File: config.mk
export PLATFORM = asap7
export DESIGN_NAME = cgmii_frame_gen_hs
export DESIGN_NICKNAME = d
export VERILOG_FILES = /design/src/rtl/cgmii_frame_gen_hs.sv
export SDC_FILE = /design/constraint.sdc
export NUM_CORES = 1
export LEC_CHECK = 0
export ABC_AREA = 0
export BUFFER_PORTS_ARGS = -buffer_cell BUFx2_ASAP7_75t_R
export CAP_MARGIN = 20
export CORE_ASPECT_RATIO = 0.7
export CORE_MARGIN = 1.2
export CORE_UTILIZATION = 33
export CORNER = BC
export DETAILED_ROUTE_END_ITERATION = 7
export GPL_ROUTABILITY_DRIVEN = 0
export PLACE_DENSITY = 0.55
export SYNTH_ARGS = -nofsm -noshare
export SYNTH_HDL_FRONTEND = slang
export SYNTH_SLANG_ARGS = --single-unit
File: constraint.sdc
# times in ps, capacitances in fF
create_clock -name i_clock -period 395 [get_ports i_clock]
set_input_delay 59.25 -clock i_clock [delete_from_list [all_inputs] [get_ports i_clock]]
set_output_delay 59.25 -clock i_clock [all_outputs]
set_load 3 [all_outputs]
File: src/rtl/cgmii_frame_gen_hs.sv
// cgmii_frame_gen_hs
// CGMII TX frame generator: ordered-set preamble, idle gaps, start/data/term
// blocks from a deterministic byte counter, valid/ready handshake toward the
// encoder, frame quota with done flag and single-block error injection.
//
// Ports:
//   i_clock      clock
//   i_reset      asynchronous active-low reset
//   i_enable     run enable
//   i_ndata      data blocks per frame (latched when START is accepted)
//   i_nidle      idle blocks per gap (latched on entry to the gap)
//   i_nterm      data bytes in the term block (latched when START is accepted)
//   i_err_req    request: replace the next presented block with an error block
//   i_ready      downstream ready
//   o_valid      block valid
//   o_tx_data    64-bit block, MSB byte is lane 0
//   o_tx_ctrl    control mask, MSB bit maps to lane 0
//   o_frame_cnt  completed frames (wraps)
//   o_done       frame quota reached
module cgmii_frame_gen_hs #(
    parameter int unsigned NB_DATA_RAW = 64,
    parameter int unsigned NB_CTRL_RAW = 8,
    parameter int unsigned NB_DATA     = 8,
    parameter int unsigned NB_IDLE     = 5,
    parameter int unsigned NB_TERM     = 3,
    parameter int unsigned N_ORD       = 4,
    parameter int unsigned NB_FCNT     = 16,
    parameter int unsigned N_FRAMES    = 0
) (
    input  logic                   i_clock,
    input  logic                   i_reset,
    input  logic                   i_enable,
    input  logic [NB_DATA-1:0]     i_ndata,
    input  logic [NB_IDLE-1:0]     i_nidle,
    input  logic [NB_TERM-1:0]     i_nterm,
    input  logic                   i_err_req,
    input  logic                   i_ready,
    output logic                   o_valid,
    output logic [NB_DATA_RAW-1:0] o_tx_data,
    output logic [NB_CTRL_RAW-1:0] o_tx_ctrl,
    output logic [NB_FCNT-1:0]     o_frame_cnt,
    output logic                   o_done
);

    typedef enum logic [1:0] {StOrd, StGap, StBody, StDone} state_e;

    localparam logic [NB_DATA_RAW-1:0] BLK_ORD   = NB_DATA_RAW'(64'h9C68797300000000);
    localparam logic [NB_DATA_RAW-1:0] BLK_START = NB_DATA_RAW'(64'hFB555555555555D5);
    localparam logic [NB_DATA_RAW-1:0] BLK_IDLE  = {NB_CTRL_RAW{8'h07}};
    localparam logic [NB_DATA_RAW-1:0] BLK_ERR   = {NB_CTRL_RAW{8'hFE}};
    localparam logic [NB_CTRL_RAW-1:0] CTRL_LANE0 = {1'b1, {(NB_CTRL_RAW-1){1'b0}}};
    localparam logic [NB_CTRL_RAW-1:0] CTRL_ALL   = {NB_CTRL_RAW{1'b1}};
    localparam logic [7:0]             ORD_LAST   = 8'(N_ORD - 1);

    state_e                 r_state;
    logic [7:0]             r_ord_cnt;
    logic [NB_IDLE-1:0]     r_idle_cnt;
    logic [NB_IDLE-1:0]     r_nidle;
    logic [NB_DATA-1:0]     r_data_cnt;
    logic [NB_DATA-1:0]     r_ndata;
    logic [NB_TERM-1:0]     r_nterm;
    logic [7:0]             r_byte_cnt;
    logic                   r_err_pend;
    logic                   r_valid;
    logic [NB_DATA_RAW-1:0] r_tx_data;
    logic [NB_CTRL_RAW-1:0] r_tx_ctrl;
    logic                   r_is_start;
    logic                   r_is_term;
    logic [NB_FCNT-1:0]     r_frame_cnt;
    logic                   r_done;

    state_e                 w_state_nxt;
    logic [7:0]             w_ord_cnt_nxt;
    logic [NB_IDLE-1:0]     w_idle_cnt_nxt;
    logic [NB_IDLE-1:0]     w_nidle_nxt;
    logic [NB_DATA-1:0]     w_data_cnt_nxt;
    logic [7:0]             w_byte_cnt_nxt;
    logic [NB_DATA_RAW-1:0] w_blk_data;
    logic [NB_CTRL_RAW-1:0] w_blk_ctrl;
    logic                   w_blk_start;
    logic                   w_blk_term;
    logic                   w_xfer;
    logic                   w_load;
    logic                   w_start_acc;
    logic [NB_DATA-1:0]     w_ndata;
    logic [NB_TERM-1:0]     w_nterm;
    logic                   w_last_frame;

    assign w_xfer      = r_valid & i_ready;
    // The output stage refills whenever it is empty or being drained; the FSM
    // state always describes the next block to generate.
    assign w_load      = i_enable & (~r_valid | i_ready);
    assign w_start_acc = w_xfer & r_is_start;
    // The block after START may be generated in the very cycle START is
    // accepted, before the latched copy is visible.
    assign w_ndata     = w_start_acc ? i_ndata : r_ndata;
    assign w_nterm     = w_start_acc ? i_nterm : r_nterm;
    assign w_last_frame = (N_FRAMES != 0) &&
                          ((r_frame_cnt + NB_FCNT'(1)) == NB_FCNT'(N_FRAMES));

    always_comb begin
        w_state_nxt    = r_state;
        w_ord_cnt_nxt  = r_ord_cnt;
        w_idle_cnt_nxt = r_idle_cnt;
        w_nidle_nxt    = r_nidle;
        w_data_cnt_nxt = r_data_cnt;
        w_byte_cnt_nxt = r_byte_cnt;
        w_blk_data     = BLK_IDLE;
        w_blk_ctrl     = CTRL_ALL;
        w_blk_start    = 1'b0;
        w_blk_term     = 1'b0;
        unique case (r_state)
            StOrd: begin
                w_blk_data = BLK_ORD;
                w_blk_ctrl = CTRL_LANE0;
                if (r_ord_cnt == ORD_LAST) begin
                    w_state_nxt    = StGap;
                    w_nidle_nxt    = i_nidle;
                    w_idle_cnt_nxt = '0;
                end else begin
                    w_ord_cnt_nxt = r_ord_cnt + 8'd1;
                end
            end
            StGap: begin
                if (r_idle_cnt == r_nidle) begin
                    w_blk_data     = BLK_START;
                    w_blk_ctrl     = CTRL_LANE0;
                    w_blk_start    = 1'b1;
                    w_state_nxt    = StBody;
                    w_data_cnt_nxt = '0;
                    w_byte_cnt_nxt = 8'd0;
                end else begin
                    w_idle_cnt_nxt = r_idle_cnt + NB_IDLE'(1);
                end
            end
            StBody: begin
                if (r_data_cnt == w_ndata) begin
                    for (int j = 0; j < int'(NB_CTRL_RAW); j++) begin
                        if (j < int'(w_nterm)) begin
                            w_blk_data[NB_DATA_RAW-1-8*j -: 8] = r_byte_cnt + 8'(j);
                        end else if (j == int'(w_nterm)) begin
                            w_blk_data[NB_DATA_RAW-1-8*j -: 8] = 8'hFD;
                        end else begin
                            w_blk_data[NB_DATA_RAW-1-8*j -: 8] = 8'h07;
                        end
                    end
                    w_blk_ctrl     = CTRL_ALL >> w_nterm;
                    w_blk_term     = 1'b1;
                    w_byte_cnt_nxt = r_byte_cnt + 8'(w_nterm);
                    if (w_last_frame) begin
                        w_state_nxt = StDone;
                    end else begin
                        w_state_nxt    = StGap;
                        w_nidle_nxt    = i_nidle;
                        w_idle_cnt_nxt = '0;
                    end
                end else begin
                    for (int j = 0; j < int'(NB_CTRL_RAW); j++) begin
                        w_blk_data[NB_DATA_RAW-1-8*j -: 8] = r_byte_cnt + 8'(j);
                    end
                    w_blk_ctrl     = '0;
                    w_byte_cnt_nxt = r_byte_cnt + 8'(NB_CTRL_RAW);
                    w_data_cnt_nxt = r_data_cnt + NB_DATA'(1);
                end
            end
            StDone: begin
                w_blk_data = BLK_IDLE;
                w_blk_ctrl = CTRL_ALL;
            end
        endcase
    end

    always_ff @(posedge i_clock or negedge i_reset) begin
        if (!i_reset) begin
            r_state     <= StOrd;
            r_ord_cnt   <= 8'd0;
            r_idle_cnt  <= '0;
            r_nidle     <= '0;
            r_data_cnt  <= '0;
            r_ndata     <= '0;
            r_nterm     <= '0;
            r_byte_cnt  <= 8'd0;
            r_err_pend  <= 1'b0;
            r_valid     <= 1'b0;
            r_tx_data   <= '0;
            r_tx_ctrl   <= '0;
            r_is_start  <= 1'b0;
            r_is_term   <= 1'b0;
            r_frame_cnt <= '0;
            r_done      <= 1'b0;
        end else begin
            if (w_load) begin
                r_state    <= w_state_nxt;
                r_ord_cnt  <= w_ord_cnt_nxt;
                r_idle_cnt <= w_idle_cnt_nxt;
                r_nidle    <= w_nidle_nxt;
                r_data_cnt <= w_data_cnt_nxt;
                r_byte_cnt <= w_byte_cnt_nxt;
                r_valid    <= 1'b1;
                // An error block only swaps content; FSM and counters advance normally.
                r_tx_data  <= r_err_pend ? BLK_ERR : w_blk_data;
                r_tx_ctrl  <= r_err_pend ? CTRL_ALL : w_blk_ctrl;
                r_is_start <= w_blk_start;
                r_is_term  <= w_blk_term;
            end else if (w_xfer) begin
                r_valid <= 1'b0;
            end
            if (w_start_acc) begin
                r_ndata <= i_ndata;
                r_nterm <= i_nterm;
            end
            // A loaded block is always accepted eventually, so consuming the
            // request at load is equivalent to clearing it on acceptance.
            r_err_pend <= i_err_req | (r_err_pend & ~w_load);
            if (w_xfer && r_is_term) begin
                r_frame_cnt <= r_frame_cnt + NB_FCNT'(1);
                if (w_last_frame) begin
                    r_done <= 1'b1;
                end
            end
        end
    end

    assign o_valid     = r_valid;
    assign o_tx_data   = r_tx_data;
    assign o_tx_ctrl   = r_tx_ctrl;
    assign o_frame_cnt = r_frame_cnt;
    assign o_done      = r_done;

endmodule
==> impl_metrics.toml, run 1 <==
[sta]
fin_hold_ws_ps = 10.50
timing.final.crit_period_ps = 352.4
worstMarginPinSlew_ps = 164.5
fmax_ghz = 2.838
finClkSkew_ps = 5.175
fin_setup_tns_ps = 0
setup_viol = 0
slew_headroom_pct = 48.59
rsz0062_at_grt = "no"
hold_viol = 0
finalMaxSlewViolations = 0
timing.final.ws_setup_ps = 42.61
period_share_pct = 89.21

[synth]
netlist_instances = 921
synth_largest_type_area_fraction_pct = 40.34
avgSynthCellArea_um2 = 0.1418
cell_area_after_synthesis_um2 = 130.6
yosysUniqueCellTypes = 49
yosysSeqAreaShare_pct = 40.34
synth.largest_area_cell = "DFFASRHQNx1"
yosys_register_bits = 139
synth-async-reset-ratio_pct = 100.0
yosys_most_used_dff = "DFFASRHQNx1"
yosys-top-cells-area = "DFFASRHQNx1 40%, INVx1 4.7%, XNOR2x2 3.9%"
yosys_warnings = 1

[grt]
grt_overflow_total = 0
grt_max_degree = 57
grt_use_total_pct = 8.218
grt_pass1_vias = 8481
global_route_wire_length_before_repair_mm = 5.039

[clock_network]
clockRootBuffer = "BUFx8"
cts_buffer_depth = 2
post_cts.resized_instances = 0
clock_latency_on_the_worst_skew_pair_ps = 61
cts.clk_slew.worst_paths_ps = 10
holdBufCountCts = 0
post_cts_setup_driven_buffer_insertion_count = 0
h-tree-depth = 4
tritoncts.num_buffers = 17
tritoncts = "done"
cts.sinks = 139

[detailed_routing]
vias = 9871
firstDrtPassIters = 4
detailedRoute.firstIterationViolations = 254
mean_number_of_vias_per_cell = 7.676
routed_wirelength_mm = 3.407
antenna_violating_nets_post_route = 0
post-route-drc-count = 0
detail_route.wl_per_cell_um = 2.649

[placed_design]
placement.io_buffers = 109
post_dp_cell_area_um2 = 145.4
detailedPlace.worstSlack_ps = 48.91
numPlacedInstances = 1254
post-dp-hpwl_mm = 2.516

[setup_path]
reg_to_reg_startpoint = "o_valid$_DFFE_PN0P_"
critical_path.max_fanout = 12
path_class = "reg -> reg"
timing.critical_path.arrival_ps = 397
critical_path.endpoint_type = "register"
start_kind = "register"
launching_instance_or_port_of_the_critical_path = "o_valid$_DFFE_PN0P_"
worstPathRequired_ps = 440

[run]
drv.max_cap_violation_count = 0

[status]
run_status = "completed"

[die]
placement_rows = 61
initial_core_utilization_pct = 33.46
overall_die_area_um2 = 498.6
total_i_o_pin_count = 111
die_h_um = 19.05
core_area_um2 = 390.4
die_w_um = 26.18

[final_layout]
fillerInstances = 1874
syn_to_final_growth_pct = 17.30
fin_area_um2 = 153.2
net_count_reported_at_finish = 1173
utilization_pct = 39.24
share_of_post_route_cells_with_drive_strength_above_1_pct = 32.73
area.sequential_um2 = 52.69
number_of_antenna_diodes = 0
multi_input_comb_area_um2 = 66.32
finish.cell_count_without_fillers = 1286

[power_and_ir_drop]
power.density_cell_area_nw_per_um2 = 17290
vdd.ir_drop.worst_mv = 5.174
finalPower_mw = 2.649
p_leak_nw = 87.41

[min_path]
worstHoldStart = "i_err_req"
kind_of_path_behind_the_tightest_hold_check = "in -> reg"
==> critical path, stage by stage, from the launching register on <==
cell and delay, ps:
DFFASRHQNx1 62, NOR2x1 40, OA211x2 46, AO221x1 22
OR5x1 58, BUFx3 31, OA31x2 33, NAND2x1 19
AND3x1 20
==> sequential cells by signal, indices dropped and copies added, names as in the netlist <==
signal / cells
r_err_pend: 1
r_nidle: 5
o_tx_data: 64
r_is_start: 1
r_nterm: 3
r_ndata: 8
r_idle_cnt: 5
o_frame_cnt: 16
r_state: 2
r_ord_cnt: 8
r_byte_cnt: 8
o_valid: 1
o_tx_ctrl: 8
r_is_term: 1
r_data_cnt: 8
==> layer usage <==
| metal | wire, µm | GRT usage, % | vias to the layer above | part of all wire [%] |
|---|---|---|---|---|
| M3 | 1478 | 13.99 | 606 | 43 |
| M5 | 81 | 1.677 | 0 | 2.4 |
| M2 | 1511 | 21.98 | 5704 | 44 |
| M4 | 334 | 3.036 | 97 | 9.8 |
| M6 | 0 | 0 | 0 | 0 |
| M7 | 0 | 0 | - | 0 |
| M1 | - | - | 3464 | - |
==> layout make-up <==
type / count / share of cell area (%)
multi-input combinational: 575 / 43.29
sequential: 139 / 34.39
timing repair buffer: 135 / 6.756
inverter: 143 / 4.130
tie: 140 / 3.997
clock buffer: 19 / 3.730
tap: 122 / 2.322
clock inverter: 13 / 1.389
==> logic make-up (layout without fill, tap and decap cells) <==
logic type,count (synthesis),in the layout,share of synthesized area (%)
AND/OR/NAND/NOR,272,272,19.38
AO/OA/AOI/OAI,250,250,24.86
buffers and inverters,205,310,8.818
other,2,140,0.06697
XOR/XNOR,51,51,6.284
adder cells (fa/ha/maj),2,2,0.2567
flip-flops,139,139,40.34
==> cells in the mapped netlist, types with 27 or more instances <==
master / n
XNOR2x2: 32
AND2x2: 40
DFFASRHQNx1: 139
AND3x1: 31
OAI21x1: 38
OA211x2: 27
BUFx2: 50
NAND2x1: 48
INVx1: 139
AO21x1: 41
OR3x1: 52
==> power breakdown <==
part / internal [mW] / leakage (nW) / switching (mW)
registers: 0.662 / 17.0 / 0.127
clock network: 0.439 / 6.76 / 0.286
logic: 0.541 / 63.7 / 0.595
total: 1.64 / 87.4 / 1.01
==> cells in the final DEF (no fill, tap or decap), types with 4 or more instances in the layout <==
cell type    instances
OAI22x1             11
AO211x2              7
NOR2x1              25
XNOR2x2             32
INVx3                5
OA31x2              15
NAND3x1              6
BUFx3               25
AND3x1              31
AO221x1              6
AND2x2              40
OAI21x1             38
OA21x2              25
NAND2x1             48
NOR3x1               4
OA211x2             27
INVx5                4
AOI221x1             4
OR3x1               52
OA22x2              13
OR2x2               25
OR4x1               11
AO21x1              41
OR5x1                7
AOI22x1             22
AO32x1               5
AOI21x1             23
BUFx16f             16
INVx1              139
AND4x1              19
DFFASRHQNx1        139
XOR2x2              17
BUFx2              108
TIEHIx1            139
==> worst paths after layout <==
kind	end	slack (ps)	cells past startpoint
max	r_data_cnt[4]$_DFFE_PN0P_	43	8
min	r_err_pend$_DFF_PN0_	11	2
max reg2reg	r_data_cnt[4]$_DFFE_PN0P_	43	8
min reg2reg	o_tx_data[62]$_DFFE_PN0P_	39	1
max in group asynchronous	o_tx_data[32]$_DFFE_PN0P_	274	2
min in group asynchronous	o_tx_data[4]$_DFFE_PN0P_	15	1
No activity file was read; power rests on OpenSTA's default activity.
==> run 2: changes to the inputs <==
Settings changed: PLACE_DENSITY 0.55 to 0.59.
==> run 2 against run 1 <==
Sequential share of layout area rose by 0.069 points. Power up 0.48%. Cell area fell by 0.20%. First-iteration DRC count up 38%. Die area did not move. Worst hold slack gained 1.9 ps. Fmax fell by 0.77%. Via count increased by 0.67%. Register-to-register slack worse by 3 ps. Critical path depth fell by 1. Critical endpoint is now o_tx_data[42]$_DFFE_PN0P_.
==> impl_metrics.toml, run 2 (synthesized netlist as in run 1, its figures left out) <==
[status]
run_status = "completed"

[detailed_routing]
post-route-drc-count = 0
firstDrtPassIters = 4
route.layer.m2.wl_mm = 1.459
m4_length_um = 367
top_signal_layer_used = "M5"
antenna_violating_nets_post_route = 0
detailedRoute.firstIterationViolations = 351
m3_wirelength_mm = 1.426
routed_wirelength_mm = 3.345
vias = 9937
mean_number_of_vias_per_cell = 7.727
detail_route.wl_per_cell_um = 2.601

[power_and_ir_drop]
vdd.ir_drop.worst_mv = 4.605
p_leak_nw = 87.44
power.density_cell_area_nw_per_um2 = 17410

[final_layout]
number_of_antenna_diodes = 0
final_cell_mix = "139 x INVx1, 139 x DFFASRHQNx1, 139 x TIEHIx1"
share_of_post_route_cells_with_drive_strength_above_1_pct = 32.73
flip_flop_count_of_the_largest_register_all_copies_and_words_added = 64
fillerInstances = 1922
finish.cell_count_without_fillers = 1286
net_count_reported_at_finish = 1173
syn_to_final_growth_pct = 17.07

[die]
overall_die_area_um2 = 498.6
initial_core_utilization_pct = 33.46
core_area_um2 = 390.4
placement_rows = 61
die_w_um = 26.18
total_i_o_pin_count = 111
die_h_um = 19.05

[setup_path]
capture_instance_of_the_worst_register_to_register_path = "o_tx_data[42]$_DFFE_PN0P_"
path_class = "reg -> reg"
critical_path.endpoint_type = "register"
regToRegSetupSlack_ps = 40
critical_path.max_fanout = 14
reg_to_reg_startpoint = "o_valid$_DFFE_PN0P_"
worstPathRequired_ps = 437
timing.critical_path.arrival_ps = 397
rr_worst_depth = 7
start_kind = "register"

[clock_network]
tritoncts = "done"
cts_buffer_depth = 2
clock_latency_on_the_worst_skew_pair_ps = 62
post_cts_setup_driven_buffer_insertion_count = 0
tritoncts.num_buffers = 17
cts.clk_slew.worst_paths_ps = 10
holdBufCountCts = 0
clockRootBuffer = "BUFx8"
h-tree-depth = 4
cts.sinks = 139
post_cts.resized_instances = 0

[placed_design]
numPlacedInstances = 1254
detailedPlace.worstSlack_ps = 49.24
placement.io_buffers = 109
post-dp-hpwl_mm = 2.490

[sta]
fin_setup_tns_ps = 0
finalMaxSlewViolations = 0
fmax_ghz = 2.816
rsz0062_at_grt = "no"
hold_viol = 0
worstMarginPinSlew_ps = 209.1
setup_viol = 0
timing.final.crit_period_ps = 355.1
finClkSkew_ps = 8.015
period_share_pct = 89.91
timing.final.ws_setup_ps = 39.87
slew_headroom_pct = 34.66

[min_path]
worstHoldStart = "i_err_req"
kind_of_path_behind_the_tightest_hold_check = "in -> reg"
holdPathEnd = "r_err_pend$_DFF_PN0_"
number_of_stages_on_the_worst_hold_path = 2

[grt]
grt_pass1_vias = 8546
grt_use_total_pct = 8.104
grt_overflow_total = 0
global_route_wire_length_before_repair_mm = 5.011
grt_max_degree = 65

[run]
drv.max_cap_violation_count = 0
run 2: cell count changes in the layout (fill, tap and decap cells not counted):
cell / change
BUFx12: +3
BUFx2: +2
BUFx3: +2
BUFx6f: -2
CKINVDCx6p67: -2
INVx3: -2
BUFx8: -1
INVx4: +1
INVx5: -1
run 2: critical path: stages, from the launching register on:
cell and delay [ps]:
DFFASRHQNx1 60, NOR2x1 40, OA211x2 47, OR3x1 22, OR4x1 57, OR3x1 54, OA211x2 35, OAI22x1 11
run 2: how the worst max path moves through the flow:
stage                                   start                           to  slack [ps]  depth (start not counted)
after global routing      o_valid$_DFFE_PN0P_    r_data_cnt[4]$_DFFE_PN0P_          31                          8
after floorplan                       i_ready  o_frame_cnt[15]$_DFFE_PN0P_         102                          9
after global placement    o_valid$_DFFE_PN0P_    r_data_cnt[4]$_DFFE_PN0P_          52                          8
final                     o_valid$_DFFE_PN0P_    o_tx_data[42]$_DFFE_PN0P_          40                          7
after CTS                 o_valid$_DFFE_PN0P_    r_data_cnt[4]$_DFFE_PN0P_          49                          8
after detailed placement  o_valid$_DFFE_PN0P_    r_data_cnt[4]$_DFFE_PN0P_          49                          8
run 2: final cells by class:
cell class                      count  area (µm²)  area share [%]
Sequential cell                   139       52.69           34.46
Multi-Input combinational cell    575       66.32           43.37
Tap cell                          122       3.558           2.326
Tie cell                          140       6.124           4.005
Timing Repair Buffer              135       10.24           6.693
Inverter                          143       6.328           4.138
Clock buffer                       23       6.386           4.176
Clock inverter                      9       1.268          0.8295
run 2: power breakdown:
group / total (mW) / internal (mW) / switching, mW / leakage, nW
clock: 0.743 / 0.476 / 0.268 / 7.03
combinational: 1.13 / 0.539 / 0.588 / 63.5
sequential: 0.791 / 0.663 / 0.128 / 17.0
run 2: stage by stage:
| stage | hold slack (ps) | area (µm²) | power, mW | utilization, % |
|---|---|---|---|---|
| 3_3_place_gp | 38.36 | 145.3 | 1.917 | 37.20 |
| 4_1_cts | 7.951 | 152.9 | 2.670 | 39.17 |
| 3_5_place_dp | 38.74 | 145.3 | 1.923 | 37.20 |
| 5_1_grt | 8.019 | 152.9 | 2.747 | 39.17 |
| 6_report | 12.39 | 152.9 | 2.662 | 39.17 |
| 2_1_floorplan | 37.22 | 136.7 | 1.736 | - |
run 2: per-layer routing:
metal | up-vias | track usage, %
M1 | 3465 | -
M2 | 5659 | 21.70
M3 | 715 | 13.96
M4 | 98 | 2.538
M5 | 0 | 1.904
M6 | 0 | 0
M7 | - | 0
==> run 3: changes to the inputs <==
Settings changed: ABC_AREA 0 to default, GPL_TIMING_DRIVEN from default to 0, SKIP_LAST_GASP from default to 1.
==> run 3 against run 2 <==
Clock power decreased by 5.8%. Via count grew 1.4%. Critical path type unchanged. Fmax is 11% higher. Worst hold slack worse by 3.3 ps. Clock skew is 2.5 ps lower. Highest routed layer unchanged. Register-to-register slack better by 35 ps. Critical endpoint is now r_byte_cnt[4]$_DFFE_PN0P_. Cell area rose by 1.7%.
==> impl_metrics.toml, run 3 (synthesized netlist as in run 1, its figures left out) <==
[status]
run_status = "completed"

[setup_path]
timing.critical_path.arrival_ps = 363
path_cells = "BUFx6f, OR2x2, BUFx6f, OR3x1, AND2x2, INVx2, AND2x2, FAx1, INVx1, MAJx2, OA31x2, XNOR2x2, AND2x2"
critical_path.max_fanout = 10
worst_path_max_stage_delay_ps = 41
critical_path.endpoint_type = "register"
critical_path.slowest_cell = "DFFASRHQNx1"
start_kind = "register"
crit_buf_inv = 4
worstPathRequired_ps = 438
path_class = "reg -> reg"
critical-path-top-delay-family = "simple AND/OR/NAND/NOR gates"
cell_with_the_most_instances_on_the_worst_path = "AND2x2"

[sta]
fin_setup_tns_ps = 0
slew_headroom_pct = 64.09
period_share_pct = 81.03
worstMarginPinSlew_ps = 114.9
hold_viol = 0
fin_hold_ws_ps = 9.110
finClkSkew_ps = 5.504
rsz0062_at_grt = "no"
timing.final.crit_period_ps = 320.1
finalMaxSlewViolations = 0
fmax_ghz = 3.124
timing.final.ws_setup_ps = 74.92
setup_viol = 0

[power_and_ir_drop]
share_seq_of_total_power_pct = 29.0
clockPowerShare_pct = 26.5
p_int_mw = 1.657
power.density_cell_area_nw_per_um2 = 16970
finalPower_mw = 2.639
vdd.ir_drop.worst_mv = 4.671
power.switching_fraction_pct = 37.22
switchingPower_mw = 0.9824
p_leak_nw = 90.64
combinationalPowerShare_pct = 44.5

[clock_network]
holdBufCountCts = 0
post_cts_setup_driven_buffer_insertion_count = 0
post_cts.resized_instances = 0
cts.sinks = 139
clock_latency_on_the_worst_skew_pair_ps = 61
tritoncts = "done"
clockRootBuffer = "BUFx8"
tritoncts.num_buffers = 17
cts.clk_slew.worst_paths_ps = 10
h-tree-depth = 4
cts_buffer_depth = 2

[detailed_routing]
post-route-drc-count = 0
vias = 10081
antenna_violating_nets_post_route = 0
detail_route.wl_per_cell_um = 2.657
firstDrtPassIters = 4
mean_number_of_vias_per_cell = 7.626
routed_wirelength_mm = 3.512
detailedRoute.firstIterationViolations = 189

[final_layout]
fillerInstances = 2013
fin_area_um2 = 155.6
net_count_reported_at_finish = 1211
area.sequential_um2 = 52.69
flip_flop_count_of_the_largest_register_all_copies_and_words_added = 64
multi_input_comb_area_um2 = 66.32
utilization_pct = 39.84
finish.cell_count_without_fillers = 1322
final_cell_mix = "159 x BUFx2, 139 x INVx1, 139 x DFFASRHQNx1, 139 x TIEHIx1, 52 x OR3x1"
number_of_antenna_diodes = 0
syn_to_final_growth_pct = 19.09
layout_commonest_cell = "BUFx2"
share_of_post_route_cells_with_drive_strength_above_1_pct = 34.75

[placed_design]
numPlacedInstances = 1292
placement.io_buffers = 109
post-dp-hpwl_mm = 2.677
post_dp_cell_area_um2 = 148.8
detailedPlace.worstSlack_ps = 61.66

[die]
overall_die_area_um2 = 498.6
total_i_o_pin_count = 111
placement_rows = 61
die_h_um = 19.05
core_area_um2 = 390.4
initial_core_utilization_pct = 33.46
die_w_um = 26.18

[grt]
grt_pass1_vias = 8714
global_route_wire_length_before_repair_mm = 5.148
grt_overflow_total = 0
grt_max_degree = 58
grt_use_total_pct = 8.445

[min_path]
kind_of_path_behind_the_tightest_hold_check = "in -> async"

[run]
drv.max_cap_violation_count = 0
[run 3: cell count changes in the layout (fill, tap and decap cells not counted), sizes merged]
cell / delta
INV: +2
BUF: +36
CKINVDC: -2
[run 3: cell type report]
| type | instances | area share [%] |
|---|---|---|
| Multi-Input combinational cell | 575 | 42.64 |
| Sequential cell | 139 | 33.87 |
| Timing Repair Buffer | 111 | 5.530 |
| Inverter | 143 | 4.068 |
| Tie cell | 140 | 3.937 |
| Clock buffer | 21 | 3.834 |
| Buffer | 62 | 3.337 |
| Tap cell | 122 | 2.287 |
| Clock inverter | 9 | 0.4968 |
[run 3: worst reg2reg max path, stage delays in order, from the launching register on]
cell and delay (ps):
DFFASRHQNx1 41, BUFx6f 18, OR2x2 21, BUFx6f 16, OR3x1 29, AND2x2 26
INVx2 19, AND2x2 21, FAx1 13, INVx1 16, MAJx2 23, OA31x2 24
XNOR2x2 23, AND2x2 14
[run 3: power groups by stage]
stage          Combinational, mW  Sequential, mW  Clock [mW]
2_1_floorplan              0.976           0.760           0
3_3_place_gp                1.16           0.780           0
4_1_cts                     1.17           0.767       0.709
6_report                    1.17           0.766       0.700
3_5_place_dp                1.17           0.775           0
5_1_grt                     1.22           0.774       0.725
[run 3: routing by layer]
layer | GRT usage (%) | part of all wire [%] | vias up | wire length [µm]
M1 | - | - | 3538 | -
M2 | 22.43 | 44 | 5774 | 1559
M3 | 14.37 | 42 | 663 | 1483
M4 | 2.818 | 10 | 106 | 364
M5 | 2.236 | 3.0 | 0 | 105
M6 | 0 | 0 | 0 | 0
M7 | 0 | 0 | - | 0
[run 3: worst paths after layout]
| kind | cells past startpoint | to | slack, ps | start |
|---|---|---|---|---|
| max in group asynchronous | 2 | o_tx_data[58]$_DFFE_PN0P_ | 296 | i_reset |
| max | 13 | r_byte_cnt[4]$_DFFE_PN0P_ | 75 | o_valid$_DFFE_PN0P_ |
| min | 1 | o_tx_data[23]$_DFFE_PN0P_ | 9 | i_reset |
| max reg2reg | 13 | r_byte_cnt[4]$_DFFE_PN0P_ | 75 | o_valid$_DFFE_PN0P_ |
| min in group i_clock | 2 | r_err_pend$_DFF_PN0_ | 13 | i_err_req |
| min reg2reg | 1 | o_tx_data[6]$_DFFE_PN0P_ | 39 | o_tx_data[6]$_DFFE_PN0P_ |
